Note: the PDK is modified. The flow below ran on IHP SG13G2 with a modified .lib file, in which the cells' delays, pin capacitances and power were randomly rescaled. The results are therefore not those of the original IHP SG13G2. The other PDK files (.lef, .gds, wire RC) are unchanged.

==> src/rtl/hash_reorder_pkg.sv <==
// ----------------------------------------------------------------------------
// hash_reorder_pkg
//   Shared types for the hash digest reorder block.
//   - ro_mode_e  : per-digest reorder mode
//   - ro_state_e : collect/emit FSM state
//   - cnt_width  : index counter width for a given digest length (minimum 1)
// ----------------------------------------------------------------------------
package hash_reorder_pkg;

    typedef enum logic [1:0] {
        RO_PASS    = 2'd0,  // words unchanged, original order
        RO_SYMREV  = 2'd1,  // symbols reversed within each word
        RO_BYTEREV = 2'd2,  // bytes reversed within each word
        RO_FULLREV = 2'd3   // whole digest reversed at symbol level
    } ro_mode_e;

    typedef enum logic {
        ST_FILL  = 1'b0,
        ST_DRAIN = 1'b1
    } ro_state_e;

    // A single-word digest still needs a 1-bit counter so the vectors are legal.
    function automatic int unsigned cnt_width(input int unsigned n);
        return (n > 1) ? $clog2(n) : 1;
    endfunction

endpackage

==> src/rtl/word_sym_reverse.sv <==
// ----------------------------------------------------------------------------
// word_sym_reverse
//   Combinational reversal of the SYM_W-bit symbols inside one WORD_W word:
//   symbol 0 (LSBs) swaps with the top symbol, and so on.
//   Ports:
//     i_word  in  WORD_W  word to reorder
//     o_word  out WORD_W  word with symbol order reversed
// ----------------------------------------------------------------------------
module word_sym_reverse #(
    parameter int WORD_W = 32,
    parameter int SYM_W  = 4
) (
    input  logic [WORD_W-1:0] i_word,
    output logic [WORD_W-1:0] o_word
);

    localparam int N_SYM = WORD_W / SYM_W;

    for (genvar g = 0; g < N_SYM; g++) begin : g_sym
        assign o_word[g*SYM_W +: SYM_W] = i_word[(N_SYM-1-g)*SYM_W +: SYM_W];
    end

endmodule

==> src/rtl/hash_digest_reorder.sv <==
// ----------------------------------------------------------------------------
// hash_digest_reorder
//   Collects one digest of N_WORDS words from a valid/ready stream, then
//   re-emits it with symbol/byte/word reordering selected per digest.
//   Ports:
//     clk        in   1       rising-edge clock
//     rst        in   1       asynchronous active-high reset
//     mode_i     in   2       reorder mode, sampled with the first word
//     in_valid   in   1       input word valid
//     in_ready   out  1       block accepts a word (high in FILL)
//     in_data    in   WORD_W  digest word, word 0 first
//     out_valid  out  1       output word valid (high in DRAIN)
//     out_ready  in   1       downstream accepts the output word
//     out_data   out  WORD_W  reordered output word
//     out_last   out  1       final word of the digest
//     busy       out  1       digest in progress
// ----------------------------------------------------------------------------
module hash_digest_reorder
    import hash_reorder_pkg::*;
#(
    parameter int WORD_W  = 32,
    parameter int SYM_W   = 4,
    parameter int N_WORDS = 8
) (
    input  logic              clk,
    input  logic              rst,
    input  logic [1:0]        mode_i,
    input  logic              in_valid,
    output logic              in_ready,
    input  logic [WORD_W-1:0] in_data,
    output logic              out_valid,
    input  logic              out_ready,
    output logic [WORD_W-1:0] out_data,
    output logic              out_last,
    output logic              busy
);

    localparam int              CNT_W    = cnt_width(N_WORDS);
    localparam logic [CNT_W-1:0] LAST_IDX = CNT_W'(N_WORDS - 1);

    if ((WORD_W % SYM_W) != 0 || (WORD_W % 8) != 0 || N_WORDS < 1) begin : g_bad_params
        $error("hash_digest_reorder: WORD_W must be a multiple of SYM_W and 8, N_WORDS >= 1");
    end

    ro_state_e         r_state;
    ro_mode_e          r_mode;
    logic [CNT_W-1:0]  r_wcnt;
    logic [CNT_W-1:0]  r_rcnt;
    logic [WORD_W-1:0] r_buf [N_WORDS];

    logic [CNT_W-1:0]  w_rd_idx;
    logic [WORD_W-1:0] w_word;
    logic [WORD_W-1:0] w_sym_rev;
    logic [WORD_W-1:0] w_byte_rev;

    // ------------------------------------------------------------------------
    // FSM, counters, mode capture and digest buffer.
    // ------------------------------------------------------------------------
    always_ff @(posedge clk or posedge rst) begin
        if (rst) begin
            r_state <= ST_FILL;
            r_mode  <= RO_PASS;
            r_wcnt  <= '0;
            r_rcnt  <= '0;
            // NOTE: the buffer is reset (not just overwritten) because out_data is
            // decoded straight from it and must read 0 out of reset.
            for (int i = 0; i < N_WORDS; i++) begin
                r_buf[i] <= '0;
            end
        end else begin
            case (r_state)
                ST_FILL: begin
                    if (in_valid) begin
                        r_buf[r_wcnt] <= in_data;
                        if (r_wcnt == '0) begin
                            r_mode <= ro_mode_e'(mode_i);
                        end
                        if (r_wcnt == LAST_IDX) begin
                            r_wcnt  <= '0;
                            r_state <= ST_DRAIN;
                        end else begin
                            r_wcnt <= r_wcnt + 1'b1;
                        end
                    end
                end
                ST_DRAIN: begin
                    if (out_ready) begin
                        if (r_rcnt == LAST_IDX) begin
                            r_rcnt  <= '0;
                            r_state <= ST_FILL;
                        end else begin
                            r_rcnt <= r_rcnt + 1'b1;
                        end
                    end
                end
                default: r_state <= ST_FILL;
            endcase
        end
    end

    // Handshake flags decode directly from the state register, so they carry
    // no path from the inputs.
    assign in_ready  = (r_state == ST_FILL);
    assign out_valid = (r_state == ST_DRAIN);
    // Gated with DRAIN so a single-word digest does not show out_last in FILL.
    assign out_last  = (r_state == ST_DRAIN) && (r_rcnt == LAST_IDX);
    assign busy      = (r_state == ST_DRAIN) || (r_wcnt != '0);

    // ------------------------------------------------------------------------
    // Output path: word select, then per-word reorder.
    // ------------------------------------------------------------------------
    always_comb begin
        // NOTE: combinational blocks assign every output before any branch so
        // no path can leave a value unassigned and infer a latch.
        w_rd_idx = r_rcnt;
        if (r_mode == RO_FULLREV) begin
            w_rd_idx = LAST_IDX - r_rcnt;
        end
    end

    assign w_word = r_buf[w_rd_idx];

    word_sym_reverse #(
        .WORD_W (WORD_W),
        .SYM_W  (SYM_W)
    ) u_sym_rev (
        .i_word (w_word),
        .o_word (w_sym_rev)
    );

    word_sym_reverse #(
        .WORD_W (WORD_W),
        .SYM_W  (8)
    ) u_byte_rev (
        .i_word (w_word),
        .o_word (w_byte_rev)
    );

    // Word reversal plus symbol reversal per word gives a full-digest symbol
    // reversal, so FULLREV reuses the SYMREV datapath.
    always_comb begin
        out_data = w_word;
        case (r_mode)
            RO_PASS:    out_data = w_word;
            RO_SYMREV:  out_data = w_sym_rev;
            RO_BYTEREV: out_data = w_byte_rev;
            RO_FULLREV: out_data = w_sym_rev;
            default:    out_data = w_word;
        endcase
    end

endmodule

==> config.mk <==
export PLATFORM = ihp-sg13g2
export DESIGN_NAME = hash_digest_reorder
export DESIGN_NICKNAME = d
export VERILOG_FILES = /design/src/rtl/hash_reorder_pkg.sv /design/src/rtl/word_sym_reverse.sv /design/src/rtl/hash_digest_reorder.sv
export SDC_FILE = /design/constraint.sdc
export NUM_CORES = 1
export LEC_CHECK = 0
export BUFFER_PORTS_ARGS = -buffer_cell sg13g2_buf_2
export CAP_MARGIN = 20
export CELL_PAD_IN_SITES_DETAIL_PLACEMENT = 1
export CELL_PAD_IN_SITES_GLOBAL_PLACEMENT = 1
export CORE_ASPECT_RATIO = 1.1
export CORE_UTILIZATION = 46
export DETAILED_ROUTE_END_ITERATION = 16
export GPL_ROUTABILITY_DRIVEN = 0
export LIB_FILES = /design/modified/sg13g2_stdcell_typ_1p20V_25C.lib
export PLACE_DENSITY = 0.81
export SYNTH_ARGS = -nofsm -noshare
export SYNTH_HDL_FRONTEND = slang
export SYNTH_SLANG_ARGS = --single-unit
==> constraint.sdc <==
create_clock -name clk -period 6.15 [get_ports clk]
set_input_delay 0.615 -clock clk [delete_from_list [all_inputs] [get_ports clk]]
set_output_delay 0.615 -clock clk [all_outputs]
set_load 0.01 [all_outputs]
==> ihp-sg13g2_excerpts/config.mk <==
# Some lines of ihp-sg13g2/config.mk
# A value set with ?= is a default, which the design's own settings replace.
export DONT_USE_CELLS += \
sg13g2_lgcp_1 \
sg13g2_sighold \
sg13g2_slgcp_1 \
sg13g2_dfrbp_2
export MIN_ROUTING_LAYER    ?= Metal2
export MAX_ROUTING_LAYER    ?= Metal5
==> ihp-sg13g2_excerpts/tech.lef <==
# Some lines of ihp-sg13g2/lef/sg13g2_tech.lef
LAYER Metal1
  TYPE ROUTING ;
  DIRECTION HORIZONTAL ;
  PITCH 0.42 ;
  WIDTH 0.16 ;
END Metal1
LAYER Metal2
  TYPE ROUTING ;
  DIRECTION VERTICAL ;
  PITCH 0.48 ;
  WIDTH 0.20 ;
END Metal2
LAYER Metal3
  TYPE ROUTING ;
  DIRECTION HORIZONTAL ;
  PITCH 0.42 ;
  WIDTH 0.20 ;
END Metal3
LAYER Metal4
  TYPE ROUTING ;
  DIRECTION VERTICAL ;
  PITCH 0.48 ;
  WIDTH 0.20 ;
END Metal4
LAYER Metal5
  TYPE ROUTING ;
  DIRECTION HORIZONTAL ;
  PITCH 0.42 ;
  WIDTH 0.20 ;
END Metal5
# Some lines of ihp-sg13g2/lef/sg13g2_stdcell.lef
SITE CoreSite
  CLASS CORE ;
  SIZE 0.48 BY 3.78 ;
END CoreSite
==> ihp-sg13g2_excerpts/setRC.tcl <==
# Some lines of ihp-sg13g2/setRC.tcl
# Resistance in kohm and capacitance in pF, per um of wire. Final timing uses extracted values instead.
set_layer_rc -layer Metal2 -resistance 2.53519E-03 -capacitance 1.69121E-04
set_layer_rc -layer Metal3 -resistance 1.54329E-03 -capacitance 1.82832E-04
set_layer_rc -layer Metal4 -resistance 6.31424E-04 -capacitance 1.66454E-04
set_layer_rc -layer Metal5 -resistance 6.84051E-04 -capacitance 8.57431E-05
set_wire_rc -signal -resistance 2.07259E-03 -capacitance 1.73072E-04
set_wire_rc -clock -resistance 2.48603E-03 -capacitance 1.44812E-04
==> ihp-sg13g2_excerpts/modified/cells.lib <==
/* Modified .lib (not the original IHP SG13G2 values) */
/* An excerpt, not the whole library; the values are the modified ones that the flow read. It holds,
   for a selection of cell families, the type with the most total area after synthesis of run 1. It
   also covers part of the worst setup path after synthesis of run 1. Delay tables are given for
   some arcs of that path, cut to the rows and columns near its slews and loads. Of an arc's
   conditions, only those that set its delay on the path are kept. The other tables are samples, cut
   to their first index points. Other cells, attributes and tables are omitted. */
/* /design/modified/sg13g2_stdcell_typ_1p20V_25C.lib (modified) */
library (sg13g2_stdcell_typ_1p20V_25C) {
  delay_model : table_lookup;
  capacitive_load_unit (1,pf);
  leakage_power_unit : "1pW";
  time_unit : "1ns";
  voltage_unit : "1V";
  input_threshold_pct_fall : 50;
  input_threshold_pct_rise : 50;
  nom_voltage : 1.2;
  output_threshold_pct_fall : 50;
  output_threshold_pct_rise : 50;
  slew_lower_threshold_pct_fall : 20;
  slew_lower_threshold_pct_rise : 20;
  slew_upper_threshold_pct_fall : 80;
  slew_upper_threshold_pct_rise : 80;
  power_lut_template (POWER_7x7ds1) {
    variable_1 : input_transition_time;
    variable_2 : total_output_net_capacitance;
  }
  lu_table_template (TIMING_DELAY_7x7ds1) {
    variable_1 : input_net_transition;
    variable_2 : total_output_net_capacitance;
  }
  power_lut_template (passive_POWER_7x1ds1) {
    variable_1 : input_transition_time;
  }
  cell (sg13g2_a22oi_1) {
    area : 10.8486;
    cell_leakage_power : 98.5941;
    pin (Y) {
      direction : "output";
      function : "!((A1*A2)+(B1*B2))";
      timing () {
        related_pin : "A2";
        timing_sense : negative_unate;
        timing_type : combinational;
        when : "(A1 * B1)";
        cell_rise (TIMING_DELAY_7x7ds1) {
          index_1 ("0.0186, 0.0966");
          index_2 ("0.001, 0.0234");
          values ( \
            "0.0521827, 0.163345", \
            "0.0777216, 0.192058" \
          );
        }
      }
    }
    pin (A1) {
      direction : "input";
      capacitance : 0.00282429;
    }
    pin (A2) {
      direction : "input";
      capacitance : 0.00281708;
    }
    pin (B1) {
      direction : "input";
      capacitance : 0.00276446;
    }
    pin (B2) {
      direction : "input";
      capacitance : 0.002744;
    }
  }
  cell (sg13g2_and3_1) {
    area : 12.7008;
    cell_leakage_power : 92.3971;
    pin (X) {
      direction : "output";
      function : "(A*B*C)";
      timing () {
        related_pin : "A";
        timing_sense : positive_unate;
        timing_type : combinational;
        cell_rise (TIMING_DELAY_7x7ds1) {
          index_1 ("0.0186, 0.0966");
          index_2 ("0.001, 0.0234, 0.039");
          values ( \
            "0.11777, 0.216815, 0.274407", \
            "0.159427, 0.259142, 0.31711" \
          );
        }
      }
    }
    pin (A) {
      direction : "input";
      capacitance : 0.00301751;
    }
    pin (B) {
      direction : "input";
      capacitance : 0.00299215;
    }
    pin (C) {
      direction : "input";
      capacitance : 0.00300175;
    }
  }
  cell (sg13g2_buf_8) {
    area : 23.5872;
    cell_leakage_power : 554.152;
    pin (X) {
      direction : "output";
      function : "A";
      timing () {
        related_pin : "A";
        timing_sense : positive_unate;
        timing_type : combinational;
        cell_fall (TIMING_DELAY_7x7ds1) {
          index_1 ("0.0186, 0.0966");
          index_2 ("0.001, 0.1872");
          values ( \
            "0.0535847, 0.109296", \
            "0.0851683, 0.141908" \
          );
        }
      }
    }
    pin (A) {
      direction : "input";
      capacitance : 0.00779486;
    }
  }
  cell (sg13g2_dfrbpq_1) {
    area : 48.9888;
    cell_leakage_power : 352.256;
    pin (Q) {
      direction : "output";
      function : "IQ";
      timing () {
        related_pin : "CLK";
        timing_sense : non_unate;
        timing_type : rising_edge;
        cell_fall (TIMING_DELAY_7x7ds1) {
          index_1 ("0.0186, 0.0966");
          index_2 ("0.001, 0.0234");
          values ( \
            "0.169714, 0.23003", \
            "0.211083, 0.271538" \
          );
        }
      }
    }
    pin (CLK) {
      direction : "input";
      capacitance : 0.00271429;
      internal_power () {
        rise_power (passive_POWER_7x1ds1) {
          index_1 ("0.0186, 0.0966");
          values ( \
            "0.00938978, 0.00906142" \
          );
        }
      }
    }
    pin (D) {
      direction : "input";
      capacitance : 0.00139123;
    }
    pin (RESET_B) {
      direction : "input";
      capacitance : 0.00498493;
    }
    ff (IQ,IQN) {
      clear : "RESET_B'";
      clocked_on : "CLK";
      next_state : "D";
    }
  }
  cell (sg13g2_inv_1) {
    area : 5.4432;
    cell_leakage_power : 32.1316;
    pin (Y) {
      direction : "output";
      function : "!(A)";
      timing () {
        related_pin : "A";
        timing_sense : negative_unate;
        timing_type : combinational;
        cell_rise (TIMING_DELAY_7x7ds1) {
          index_1 ("0.0186, 0.0966");
          index_2 ("0.001, 0.0234");
          values ( \
            "0.0228268, 0.0942356", \
            "0.0442151, 0.141391" \
          );
        }
      }
    }
    pin (A) {
      direction : "input";
      capacitance : 0.00344094;
    }
  }
  cell (sg13g2_mux2_1) {
    area : 18.144;
    cell_leakage_power : 105.926;
    pin (X) {
      direction : "output";
      function : "(!S*A0)+(S*A1)";
      timing () {
        related_pin : "S";
        timing_sense : negative_unate;
        timing_type : combinational;
        when : "(A0 * !A1)";
        cell_fall (TIMING_DELAY_7x7ds1) {
          index_1 ("0.0186, 0.0966, 0.174");
          index_2 ("0.001, 0.0234");
          values ( \
            "0.120588, 0.178075", \
            "0.149633, 0.207057", \
            "0.168141, 0.225463" \
          );
        }
      }
      internal_power () {
        related_pin : "S";
        rise_power (POWER_7x7ds1) {
          index_1 ("0.0186, 0.0966, 0.174");
          index_2 ("0.001, 0.0234");
          values ( \
            "0.00925831, 0.00964652", \
            "0.00916514, 0.00953366", \
            "0.00913331, 0.00942962" \
          );
        }
      }
    }
    pin (A0) {
      direction : "input";
      capacitance : 0.00258591;
    }
    pin (A1) {
      direction : "input";
      capacitance : 0.00268269;
    }
    pin (S) {
      direction : "input";
      capacitance : 0.00469679;
    }
  }
  cell (sg13g2_nand3_1) {
    area : 9.072;
    cell_leakage_power : 57.542;
    pin (Y) {
      direction : "output";
      function : "!(A*B*C)";
      timing () {
        related_pin : "C";
        timing_sense : negative_unate;
        timing_type : combinational;
        cell_rise (TIMING_DELAY_7x7ds1) {
          index_1 ("0.0186, 0.0966");
          index_2 ("0.001, 0.0234");
          values ( \
            "0.0414303, 0.12658", \
            "0.0815148, 0.184261" \
          );
        }
      }
      internal_power () {
        related_pin : "C";
        rise_power (POWER_7x7ds1) {
          index_1 ("0.0186, 0.0966");
          index_2 ("0.001, 0.0234");
          values ( \
            "0.00216538, 0.00217636", \
            "0.00196991, 0.00207812" \
          );
        }
      }
    }
    pin (A) {
      direction : "input";
      capacitance : 0.00270698;
    }
    pin (B) {
      direction : "input";
      capacitance : 0.00282892;
    }
    pin (C) {
      direction : "input";
      capacitance : 0.00280042;
    }
  }
  cell (sg13g2_nor2_1) {
    area : 7.2576;
    cell_leakage_power : 33.9986;
    pin (Y) {
      direction : "output";
      function : "!(A+B)";
      timing () {
        related_pin : "A";
        timing_sense : negative_unate;
        timing_type : combinational;
        cell_rise (TIMING_DELAY_7x7ds1) {
          index_1 ("0.0186, 0.0966");
          index_2 ("0.001, 0.0234, 0.039");
          values ( \
            "0.0528544, 0.217875, 0.330997", \
            "0.0826694, 0.25709, 0.370592" \
          );
        }
      }
    }
    pin (A) {
      direction : "input";
      capacitance : 0.00346638;
    }
    pin (B) {
      direction : "input";
      capacitance : 0.00332773;
    }
  }
  cell (sg13g2_o21ai_1) {
    area : 9.072;
    cell_leakage_power : 79.7832;
    pin (Y) {
      direction : "output";
      function : "!((A1+A2)*B1)";
      timing () {
        related_pin : "A1";
        timing_sense : negative_unate;
        timing_type : combinational;
        cell_rise (TIMING_DELAY_7x7ds1) {
          index_1 ("0.0186, 0.0966, 0.174");
          index_2 ("0.001, 0.0234");
          values ( \
            "0.0634994, 0.212446", \
            "0.0905809, 0.24323", \
            "0.10819, 0.269577" \
          );
        }
      }
    }
    pin (A1) {
      direction : "input";
      capacitance : 0.00421444;
    }
    pin (A2) {
      direction : "input";
      capacitance : 0.00417575;
    }
    pin (B1) {
      direction : "input";
      capacitance : 0.00401204;
    }
  }
  cell (sg13g2_or4_1) {
    area : 14.5152;
    cell_leakage_power : 49.6436;
    pin (X) {
      direction : "output";
      function : "(A+B+C+D)";
      timing () {
        related_pin : "A";
        timing_sense : positive_unate;
        timing_type : combinational;
        cell_rise (TIMING_DELAY_7x7ds1) {
          index_1 ("0.0186, 0.0966");
          index_2 ("0.001, 0.0234");
          values ( \
            "0.056742, 0.11524", \
            "0.0929292, 0.151299" \
          );
        }
      }
    }
    pin (A) {
      direction : "input";
      capacitance : 0.00271724;
    }
    pin (B) {
      direction : "input";
      capacitance : 0.00262201;
    }
    pin (C) {
      direction : "input";
      capacitance : 0.00258761;
    }
    pin (D) {
      direction : "input";
      capacitance : 0.0025014;
    }
  }
  cell (sg13g2_xnor2_1) {
    area : 14.5152;
    cell_leakage_power : 87.6452;
    pin (Y) {
      direction : "output";
      function : "!(A^B)";
      timing () {
        related_pin : "A";
        timing_sense : non_unate;
        timing_type : combinational;
        cell_rise (TIMING_DELAY_7x7ds1) {
          index_1 ("0.0186, 0.0966");
          index_2 ("0.001, 0.0234");
          values ( \
            "0.0630995, 0.216241", \
            "0.0950478, 0.253556" \
          );
        }
      }
    }
    pin (A) {
      direction : "input";
      capacitance : 0.00607153;
    }
    pin (B) {
      direction : "input";
      capacitance : 0.00549537;
    }
  }
}
Results with the modified .lib:
Cells and area after synthesis of run 1, for the excerpt's cell types
instances and area
  cell              number  total area (µm²)
  dfrbpq_1          265     12982.0
  mux2_1            260     4717.4
  nand3_1           217     1968.6
  a22oi_1           126     1366.9
  buf_8             20      471.7
  o21ai_1           32      290.3
  xnor2_1           6       87.1
  nor2_1            6       43.5
  inv_1             3       16.3
  or4_1             1       14.5
  and3_1            1       12.7
  other types (20)  190     1974.1
  total             1127    23945.3

Worst setup path after synthesis of run 1, arc by arc
OpenSTA, ideal clock, no wires.

launch
  path type = register to output
  launch clock arrival = 0.0000 ns

arc by arc
  cell      pins      edge in and out  slew at the input (ns)  load (pF)  arc delay (ns)  arrival at the output (ns)
  dfrbpq_1  CLK -> Q  rise -> fall     0.0000                  0.0077     0.1778          0.1778
  buf_8     A -> X    fall -> fall     0.0370                  0.0262     0.0686          0.2464
  nand2_2   B -> Y    fall -> rise     0.0221                  0.0035     0.0387          0.2851
  buf_4     A -> X    rise -> rise     0.0279                  0.0392     0.0911          0.3762
  mux2_1    S -> X    rise -> fall     0.0473                  0.0077     0.1484          0.5246
  buf_8     A -> X    fall -> fall     0.0424                  0.0382     0.0744          0.5990
  buf_8     A -> X    fall -> fall     0.0259                  0.0277     0.0646          0.6636
  a22oi_1   A2 -> Y   fall -> rise     0.0222                  0.0087     0.0918          0.7554
  nand3_1   C -> Y    rise -> fall     0.0957                  0.0027     0.1230          0.8784
  nand3_1   C -> Y    fall -> rise     0.0791                  0.0029     0.0810          0.9594
  nand3_1   B -> Y    rise -> fall     0.0576                  0.0100     0.1616          1.1210

at the end point
  arrival = 1.1210 ns
  data required time = 5.5350 ns
  setup slack = 4.4140 ns

Results with the modified .lib:
==> metrics, run 1 <==
final setup violation count=0; Max-slew headroom=0.490; First-pass DRT Iterations=4; Max H-tree Level=3; Die X=around 250 um; R2R cell count=6; Max Freq=approximately 330 MHz; hold path cells=1; fin crit share=0.493; Layout fillers=3061; Final min period=just over 3 ns; via count=9991; hold endpoint=r_buf[81]; Initial Util=0.471; CTS tree=done; status=finished, final reports clean; final hold violations=0; Syn Nets=between 1000 and 1500; GRT Total Usage=0.101; HP Start=r_buf[81]; syn avg cell area=approximately 21 um^2; reg2reg setup slack=between 3 and 4 ns; CTS Buf Count=between 40 and 50; IO Pins=74; Max FO, Critical Path=8; leakage=slightly above 800 nW; Final Net Count=around 1300; deepest clock path buffer count=3; Avg Vias per Cell=slightly below 8; final wirelength=roughly 54000 um; unique cell type count in the Yosys netlist=31; Syn Inst Count=about 1100; RSZ-0062 raised after global routing=false; CTS Sinks=approximately 270; Crit path arrival time=2.42 ns; Worst setup EP type=primary output; Clock Latency Late Sink=roughly 0.25 ns; global-route wire length before repair=81400 um; DR WL/cell=roughly 42 um; Power Dens Cells=279 nW/um^2; ant diodes=0; CP required=approximately 5.5 ns; I/O Buffers=73; residual DRC count=0; max-fanout violation count=0; Reg2Reg Launch Point=out_valid; synthesized area=~24000 um^2; Detailed Route Iter0 Violations=600; Max Clock Skew=slightly above 0.006 ns; Post-CTS Setup Bufs=0; area added between synthesis and finish=10.0%; TNS Setup=0 ns; total gr overflow=0; Crit Path Class=reg2out; Max Cap Viol=0; Ys Warns=1; Power Total=approximately 7.3 mW; Die Area=roughly 70000 um^2; Yosys top cell area share=0.542; Main synth FF type=dfrbpq_1; Routed Antenna Nets=0; area of the core=around 50000 um^2; initial antenna violation count=0; Worst VDD drop=about 4500 uV; startpoint types=register; Synth area leaders=dfrbpq_1, mux2_1, nand3_1, a22oi_1, buf_8; DPL Wire Length=between 40000 and 50000 um; vias in the first global route=approximately 10000; Worst-path clk slew=approximately 0.020 ns; Worst Tran Pin Value=~1.3 ns; largest net degree at the start of global routing=9; # Taps=0; Tightest Hold Check Type=reg2reg; Post-CTS Resized=0; #FFs+latches synth=265; Synth area leader=dfrbpq_1; cts hold-fix bufs=0; Cell Rows=62; r2r endpoint=r_buf[107]; share of layout cells above drive strength 1=0.103; Final Slew Violations=0; clock root cell=buf_8; Seq/Total Area, Yosys=0.542; die extent in y=around 270 um
## critical path, stage by stage (launching register included)
cell      delay, ns
dfrbpq_1       0.23
buf_1          0.22
nor2b_2        0.22
mux2_1         0.17
buf_1          0.16
buf_1          0.15
buf_1          0.16
buf_1          0.18
a22oi_1        0.12
nand3b_1       0.09
a21oi_1        0.11
o21ai_1        0.23
buf_2          0.13
## state kept, by name, indices dropped and copies added, names as in the netlist
signal     count
out_valid      1
r_buf        256
r_mode         2
r_rcnt         3
r_wcnt         3
## power by group
| group | internal (mW) | switching (mW) |
|---|---|---|
| clock | 0.722 | 0.511 |
| sequential | 2.97 | 0.325 |
| combinational | 1.13 | 1.69 |
| total | 4.82 | 2.53 |
## final cells by class
type,instances,area (um^2),share of cell area
multi-input combinational,730,9480,0.360
inverter,4,23.6,0.000895
clock buffer,51,2080,0.0790
timing repair buffer,227,1780,0.0676
sequential,265,13000,0.493
## synthesized netlist by cell type, types with 2 or more instances
library cell,n
a21oi_1,16
a22oi_1,126
buf_1,60
buf_2,26
buf_4,22
buf_8,20
dfrbpq_1,265
inv_1,3
mux2_1,260
mux4_1,5
nand2_1,10
nand2b_1,3
nand3_1,217
nand3b_1,14
nand4_1,17
nor2_1,6
nor2b_2,3
nor3_1,4
o21ai_1,32
xnor2_1,6
xor2_1,2
## layout by cell type (no fill, tap or decap), types with 2 or more instances in the layout
cell	count
a21oi_1	16
nor2_1	6
buf_16	41
nand4_1	17
buf_1	154
mux4_1	5
a22oi_1	126
nand3b_1	14
inv_1	3
nand3_1	217
o21ai_1	32
nand2b_1	3
mux2_1	260
dfrbpq_1	265
buf_8	9
xnor2_1	6
buf_2	74
nand2_1	10
nor3_1	4
xor2_1	2
nor2b_2	3
## worst max-delay path by stage
stage / cells past startpoint / slack, ns / startpoint / endpoint
after CTS: 11 / 3.13 / r_rcnt[0] / out_data[29]
after global routing: 11 / 2.93 / r_rcnt[0] / out_data[29]
after floorplan: 1 / 0.36 / rst / out_valid
after detailed placement: 7 / 3.16 / in_valid / r_buf[111]
after global placement: 7 / 3.26 / in_valid / r_buf[109]
final: 12 / 3.12 / r_rcnt[0] / out_data[0]
## metal layers
metal / global-route usage / routed length (um) / part of all wire
Metal3: 0.151 / 23100 / 0.43
Metal5: 0 / 1 / 0.000019
Metal4: 0.00292 / 1840 / 0.034
Metal2: 0.260 / 29000 / 0.54
## logic make-up (layout without fill, tap and decap cells)
group	after synthesis	in the layout	share of synthesized area
and+or+nand+nor	282	282	0.110
buffers and inverters	132	282	0.0621
AOI/OAI and AO/OA	175	175	0.0758
muxes	265	265	0.205
xor gates and xnor gates	8	8	0.00485
DFF	265	265	0.542
## through the flow
stage	area, um^2	util	hold slack, ns	instances	setup slack (ns)
after floorplan	24000	-	0.304	1127	0.362
after global placement	24300	0.477	0.313	1226	3.26
after detailed placement	24300	0.477	0.315	1226	3.16
after CTS	26300	0.518	0.324	1277	3.13
after global routing	26300	0.518	0.326	1277	2.93
final	26300	0.518	0.321	1277	3.12
Power figures use the tool's default switching activity.
==> inputs of run 2 (changes only) <==
--- a/config.mk
+++ b/config.mk
@@ -10,11 +10,11 @@
 export CELL_PAD_IN_SITES_DETAIL_PLACEMENT = 1
 export CELL_PAD_IN_SITES_GLOBAL_PLACEMENT = 1
 export CORE_ASPECT_RATIO = 1.1
-export CORE_UTILIZATION = 46
+export CORE_UTILIZATION = 51
 export DETAILED_ROUTE_END_ITERATION = 16
 export GPL_ROUTABILITY_DRIVEN = 0
 export LIB_FILES = /design/modified/sg13g2_stdcell_typ_1p20V_25C.lib
-export PLACE_DENSITY = 0.81
+export PLACE_DENSITY = 0.85
 export SYNTH_ARGS = -nofsm -noshare
 export SYNTH_HDL_FRONTEND = slang
 export SYNTH_SLANG_ARGS = --single-unit
==> constraint.sdc (replaced) <==
create_clock -name clk -period 3.1 [get_ports clk]
set_input_delay 0.31 -clock clk [delete_from_list [all_inputs] [get_ports clk]]
set_output_delay 0.31 -clock clk [all_outputs]
set_load 0.01 [all_outputs]
Results with the modified .lib:
==> run 2 against run 1 <==
  * Clock skew fell by 0.00061 ns
  * Critical path type unchanged
  * Design area up 0.19%
  * Combinational power increased by 100%
  * Power increased by 100%
  * Sequential power rose by 100%
  * Critical path depth is 3 lower
  * Worst hold slack lost 0.057 ns
  * Count of clock-buffer cells in the layout is the same
==> metrics, run 2 (same netlist as run 1, synthesis figures left out) <==
status=finished, final reports clean; area added between synthesis and finish=10.2%; Power Dens Cells=approximately 560 nW/um^2; # Taps=0; IO Pins=74; GRT Total Usage=0.114; CP required=approximately 2.8 ns; Max Cap Viol=0; residual DRC count=0; DR WL/cell=roughly 43 um; Avg Vias per Cell=approximately 8; Crit Path Class=reg2out; Cell Rows=59; commonest non-fill, non-tap cell in the layout=dfrbpq_1; leakage=680 nW; I/O Buffers=73; final hold violations=0; max-fanout violation count=0; Post-CTS Setup Bufs=0; Reg area=13000 um^2; ant diodes=0; HP Start=mode_i[0]; RSZ-0062 raised after global routing=false; Reg2Reg Launch Point=out_valid; number of flip-flops in the largest register=between 200 and 300; via count=10100; Largest Register=r_buf; Detailed Route Iter0 Violations=775; vias in the first global route=10400; deepest clock path buffer count=3; Initial Util=0.522; initial antenna violation count=0; Regs by FF count=r_buf (256), r_rcnt (3), r_wcnt (3); Power Total=between 10 and 15 mW; Max Freq=between 300 and 400 MHz; Final min period=between 2 and 3 ns; CTS tree=done; R2R cell count=6; reg2reg setup slack=between 1 and 1.5 ns; Worst setup EP type=primary output; Max Clock Skew=0.00562 ns; CTS Sinks=about 270; DPL Wire Length=approximately 41000 um; Die Area=63400 um^2; Tightest Hold Check Type=in2reg; final setup violation count=0; fin crit share=0.834; startpoint types=register; Final Slew Violations=0; TNS Setup=0 ns; Clock Latency Late Sink=roughly 0.25 ns; Post-CTS Resized=0; First-pass DRT Iterations=5; r2r endpoint=r_buf[74]; Die X=roughly 240 um; Routed Antenna Nets=0; area of the multi-input gates=roughly 9500 um^2; commonest cells after routing, fill and taps aside=dfrbpq_1, mux2_1, nand3_1; Worst VDD drop=roughly 7800 uV; area of the core=between 40000 and 50000 um^2; Max H-tree Level=3; clock root cell=buf_8; share of layout cells above drive strength 1=0.111; Crit path arrival time=2.28 ns; Max-slew headroom=0.660; hold endpoint=r_mode[0]; Final Net Count=approximately 1300; hold path cells=3; total gr overflow=0; final wirelength=~55000 um; global-route wire length before repair=a little over 80000 um; largest net degree at the start of global routing=9; CTS Buf Count=between 40 and 50; cts hold-fix bufs=0; Layout fillers=approximately 2700; Worst-path clk slew=0.02 ns; Max FO, Critical Path=8; die extent in y=262 um; Worst Tran Pin Value=0.852 ns
run 2: through the flow:
step	hold WS [ns]	std cells	utilization	setup WS, ns	instance area, um^2
2_1_floorplan	0.304	1127	-	0.0603	24000
3_3_place_gp	0.313	1230	0.529	0.913	24300
3_5_place_dp	0.315	1230	0.529	0.850	24300
4_1_cts	0.239	1281	0.575	0.526	26400
5_1_grt	0.233	1281	0.575	0.306	26400
6_report	0.264	1281	0.575	0.514	26400
run 2: layout make-up:
| cell class | instances | area share |
|---|---|---|
| sequential | 265 | 0.492 |
| multi-input combinational | 730 | 0.359 |
| clock buffer | 51 | 0.0788 |
| timing repair buffer | 231 | 0.0692 |
| inverter | 4 | 0.000962 |
run 2: worst max-delay path by stage:
stage | start | to | slack, ns | cells after the start
final | r_rcnt[1] | out_data[12] | 0.51 | 9
after global routing | r_rcnt[1] | out_data[12] | 0.31 | 9
after CTS | r_rcnt[1] | out_data[12] | 0.53 | 9
after detailed placement | r_rcnt[0] | out_data[19] | 0.85 | 10
after global placement | r_rcnt[0] | out_data[19] | 0.91 | 10
after floorplan | rst | out_valid | 0.06 | 1
run 2: routing by layer:
layer   track usage  wire length, um  up-vias
Metal1            -                -     4713
Metal2        0.305            30600     5032
Metal3        0.162            22300      341
Metal4      0.00198             2400        3
Metal5            0               40        -
run 2: power breakdown:
group	internal (mW)	switching (mW)
Combinational	2.25	3.38
Sequential	5.89	0.699
Clock	1.43	1.02
run 2: worst max-delay path, cell delays in order (launching register included):
cell and delay (ns):
dfrbpq_1 0.33, buf_1 0.20, xnor2_1 0.47, buf_1 0.23, buf_1 0.11, buf_1 0.19, nand3_1 0.17, nand3_1 0.12
o21ai_1 0.09, buf_2 0.09
==> inputs of run 3 (changes only) <==
==> constraint.sdc (replaced) <==
create_clock -name clk -period 2.5 [get_ports clk]
set_input_delay 0.25 -clock clk [delete_from_list [all_inputs] [get_ports clk]]
set_output_delay 0.25 -clock clk [all_outputs]
set_load 0.01 [all_outputs]
Results with the modified .lib:
==> run 3 against run 2 <==
  * Clock power rose by 22%
  * Largest cell class unchanged
  * Via count is 1.1% higher
  * Global-route usage decreased by 0.14 points
  * Critical path type unchanged
  * Design area up 0.56%
  * Largest power group unchanged
  * Non-clock buffer count up 12
==> metrics, run 3 (same netlist as run 1, synthesis figures left out) <==
Flop pwr share=0.449; switching pwr=about 6.3 mW; global-route wire length before repair=about 83000 um; Max Cap Viol=0; sw frac=0.345; Max FO, Critical Path=8; die extent in y=about 260 um; startpoint types=register; Largest Register=r_buf; fin crit share=0.944; Max-slew headroom=0.763; First-pass DRT Iterations=5; Worst VDD drop=slightly below 10000 uV; Detailed Route Iter0 Violations=roughly 730; grt Metal4 use=0.00452; Avg Vias per Cell=between 7 and 8; Initial Util=0.522; Crit path arrival time=between 2 and 2.5 ns; vias in the first global route=roughly 11000; leakage=just under 700 nW; Regs by FF count=r_buf (256), r_rcnt (3), r_wcnt (3); ant diodes=0; TNS Setup=0 ns; number of flip-flops in the largest register=~260; Die Area=roughly 63000 um^2; Final WS setup=0.141 ns; Final min period=2.36 ns; Metal3 track demand over resource=0.163; Clock Latency Late Sink=approximately 0.25 ns; Max Freq=between 400 and 500 MHz; Fin Hold WS=about 0.18 ns; Post-CTS Setup Bufs=0; reg2reg setup slack=~0.78 ns; Comb power frac=0.386; cts hold-fix bufs=0; Cell Rows=slightly below 60; initial antenna violation count=0; total gr overflow=0; Post-Place Setup Slack=slightly above 0.4 ns; area added between synthesis and finish=10.8%; fin util=0.578; Final Net Count=1325; commonest cells after routing, fill and taps aside=dfrbpq_1, mux2_1, nand3_1; Tightest Hold Check Type=in2reg; max-fanout violation count=0; Reg2Reg Launch Point=out_valid; residual DRC count=0; IO Pins=between 70 and 80; CTS tree=done; Worst setup EP type=primary output; Pint=11.9 mW; CP endpoint=out_data[16]; CTS Sinks=about 270; CP required=around 2.3 ns; Worst-path clk slew=~0.020 ns; Top Usage Layer GRT=Metal2; Power Dens Cells=just under 700 nW/um^2; GRT Total Usage=0.112; I/O Buffers=73; final wirelength=between 50000 and 60000 um; Routed Antenna Nets=0; # Taps=0; Die X=about 240 um; final hold violations=0; deepest clock path buffer count=3; R2R cell count=6; via count=10200; Crit Path Class=reg2out; DR WL/cell=between 40 and 50 um; Worst Tran Pin Value=between 0.5 and 0.6 ns; r2r endpoint=r_buf[14]; largest net degree at the start of global routing=9; crit path from=r_rcnt[0]; final setup violation count=0; Final Slew Violations=0; cell area after layout=about 27000 um^2; share of layout cells above drive strength 1=0.118; Max Clock Skew=0.00655 ns; Clock power frac=0.165; clock root cell=buf_8; placed inst area=roughly 24000 um^2; CTS Buf Count=43; DPL Wire Length=40800 um; Metal2 Use GR=0.296; area of the core=roughly 46000 um^2; Max H-tree Level=3; status=finished, final reports clean; commonest non-fill, non-tap cell in the layout=dfrbpq_1
## run 3: cell count changes in the layout (fill, tap and decap cells not counted), sizes merged
cell,previous run,this run
buf,282,294
## run 3: power groups by stage
stage          logic (mW)  registers (mW)  clock network (mW)
2_1_floorplan        4.95            7.75                   0
3_3_place_gp         6.58            8.08                   0
3_5_place_dp         6.83            8.16                   0
4_1_cts              6.93            8.15                3.02
5_1_grt              7.64            8.30                3.18
6_report             7.02            8.17                3.01
## run 3: repair_timing
action,in CTS,in global routing
endpoints found under the setup margin,0,15
endpoints found under the hold margin,0,0
gates resized for setup,0,3
## run 3: critical path, cell delays in order, from the launching register on
cell	delay (ns)
dfrbpq_1	0.25
buf_2	0.16
nor2b_2	0.19
mux2_1	0.21
buf_8	0.12
buf_2	0.12
buf_1	0.16
a22oi_1	0.13
nand3_1	0.09
nand4_1	0.22
o21ai_1	0.12
buf_2	0.09
## run 3: area by class of cell
cell class | count | area [um^2]
Fill cell | 2666 | 19400
Sequential cell | 265 | 13000
Multi-Input combinational cell | 730 | 9480
Clock buffer | 51 | 2080
Timing Repair Buffer | 243 | 1970
Inverter | 4 | 29.0
## run 3: per-stage QoR
stage | std cells | power [mW]
after floorplan | 1127 | 12.7
after global placement | 1242 | 14.7
after detailed placement | 1242 | 15.0
after CTS | 1293 | 18.1
after global routing | 1293 | 19.1
final | 1293 | 18.2
## run 3: how the worst min path moves through the flow
| stage | to | startpoint | depth (start not counted) |
|---|---|---|---|
| 6_report | r_mode[0] | mode_i[0] | 3 |
| 5_1_grt | r_mode[0] | mode_i[0] | 3 |
| 4_1_cts | r_mode[0] | mode_i[0] | 3 |
| 3_5_place_dp | r_buf[221] | r_buf[221] | 1 |
| 3_3_place_gp | r_buf[219] | r_buf[219] | 1 |
| 2_1_floorplan | r_buf[126] | r_buf[126] | 1 |
## run 3: metal layers
layer / wire length (um) / up-vias
Metal1: - / 4743
Metal2: 30000 / 5052
Metal3: 22200 / 405
Metal4: 2580 / 2
Metal5: 10 / -
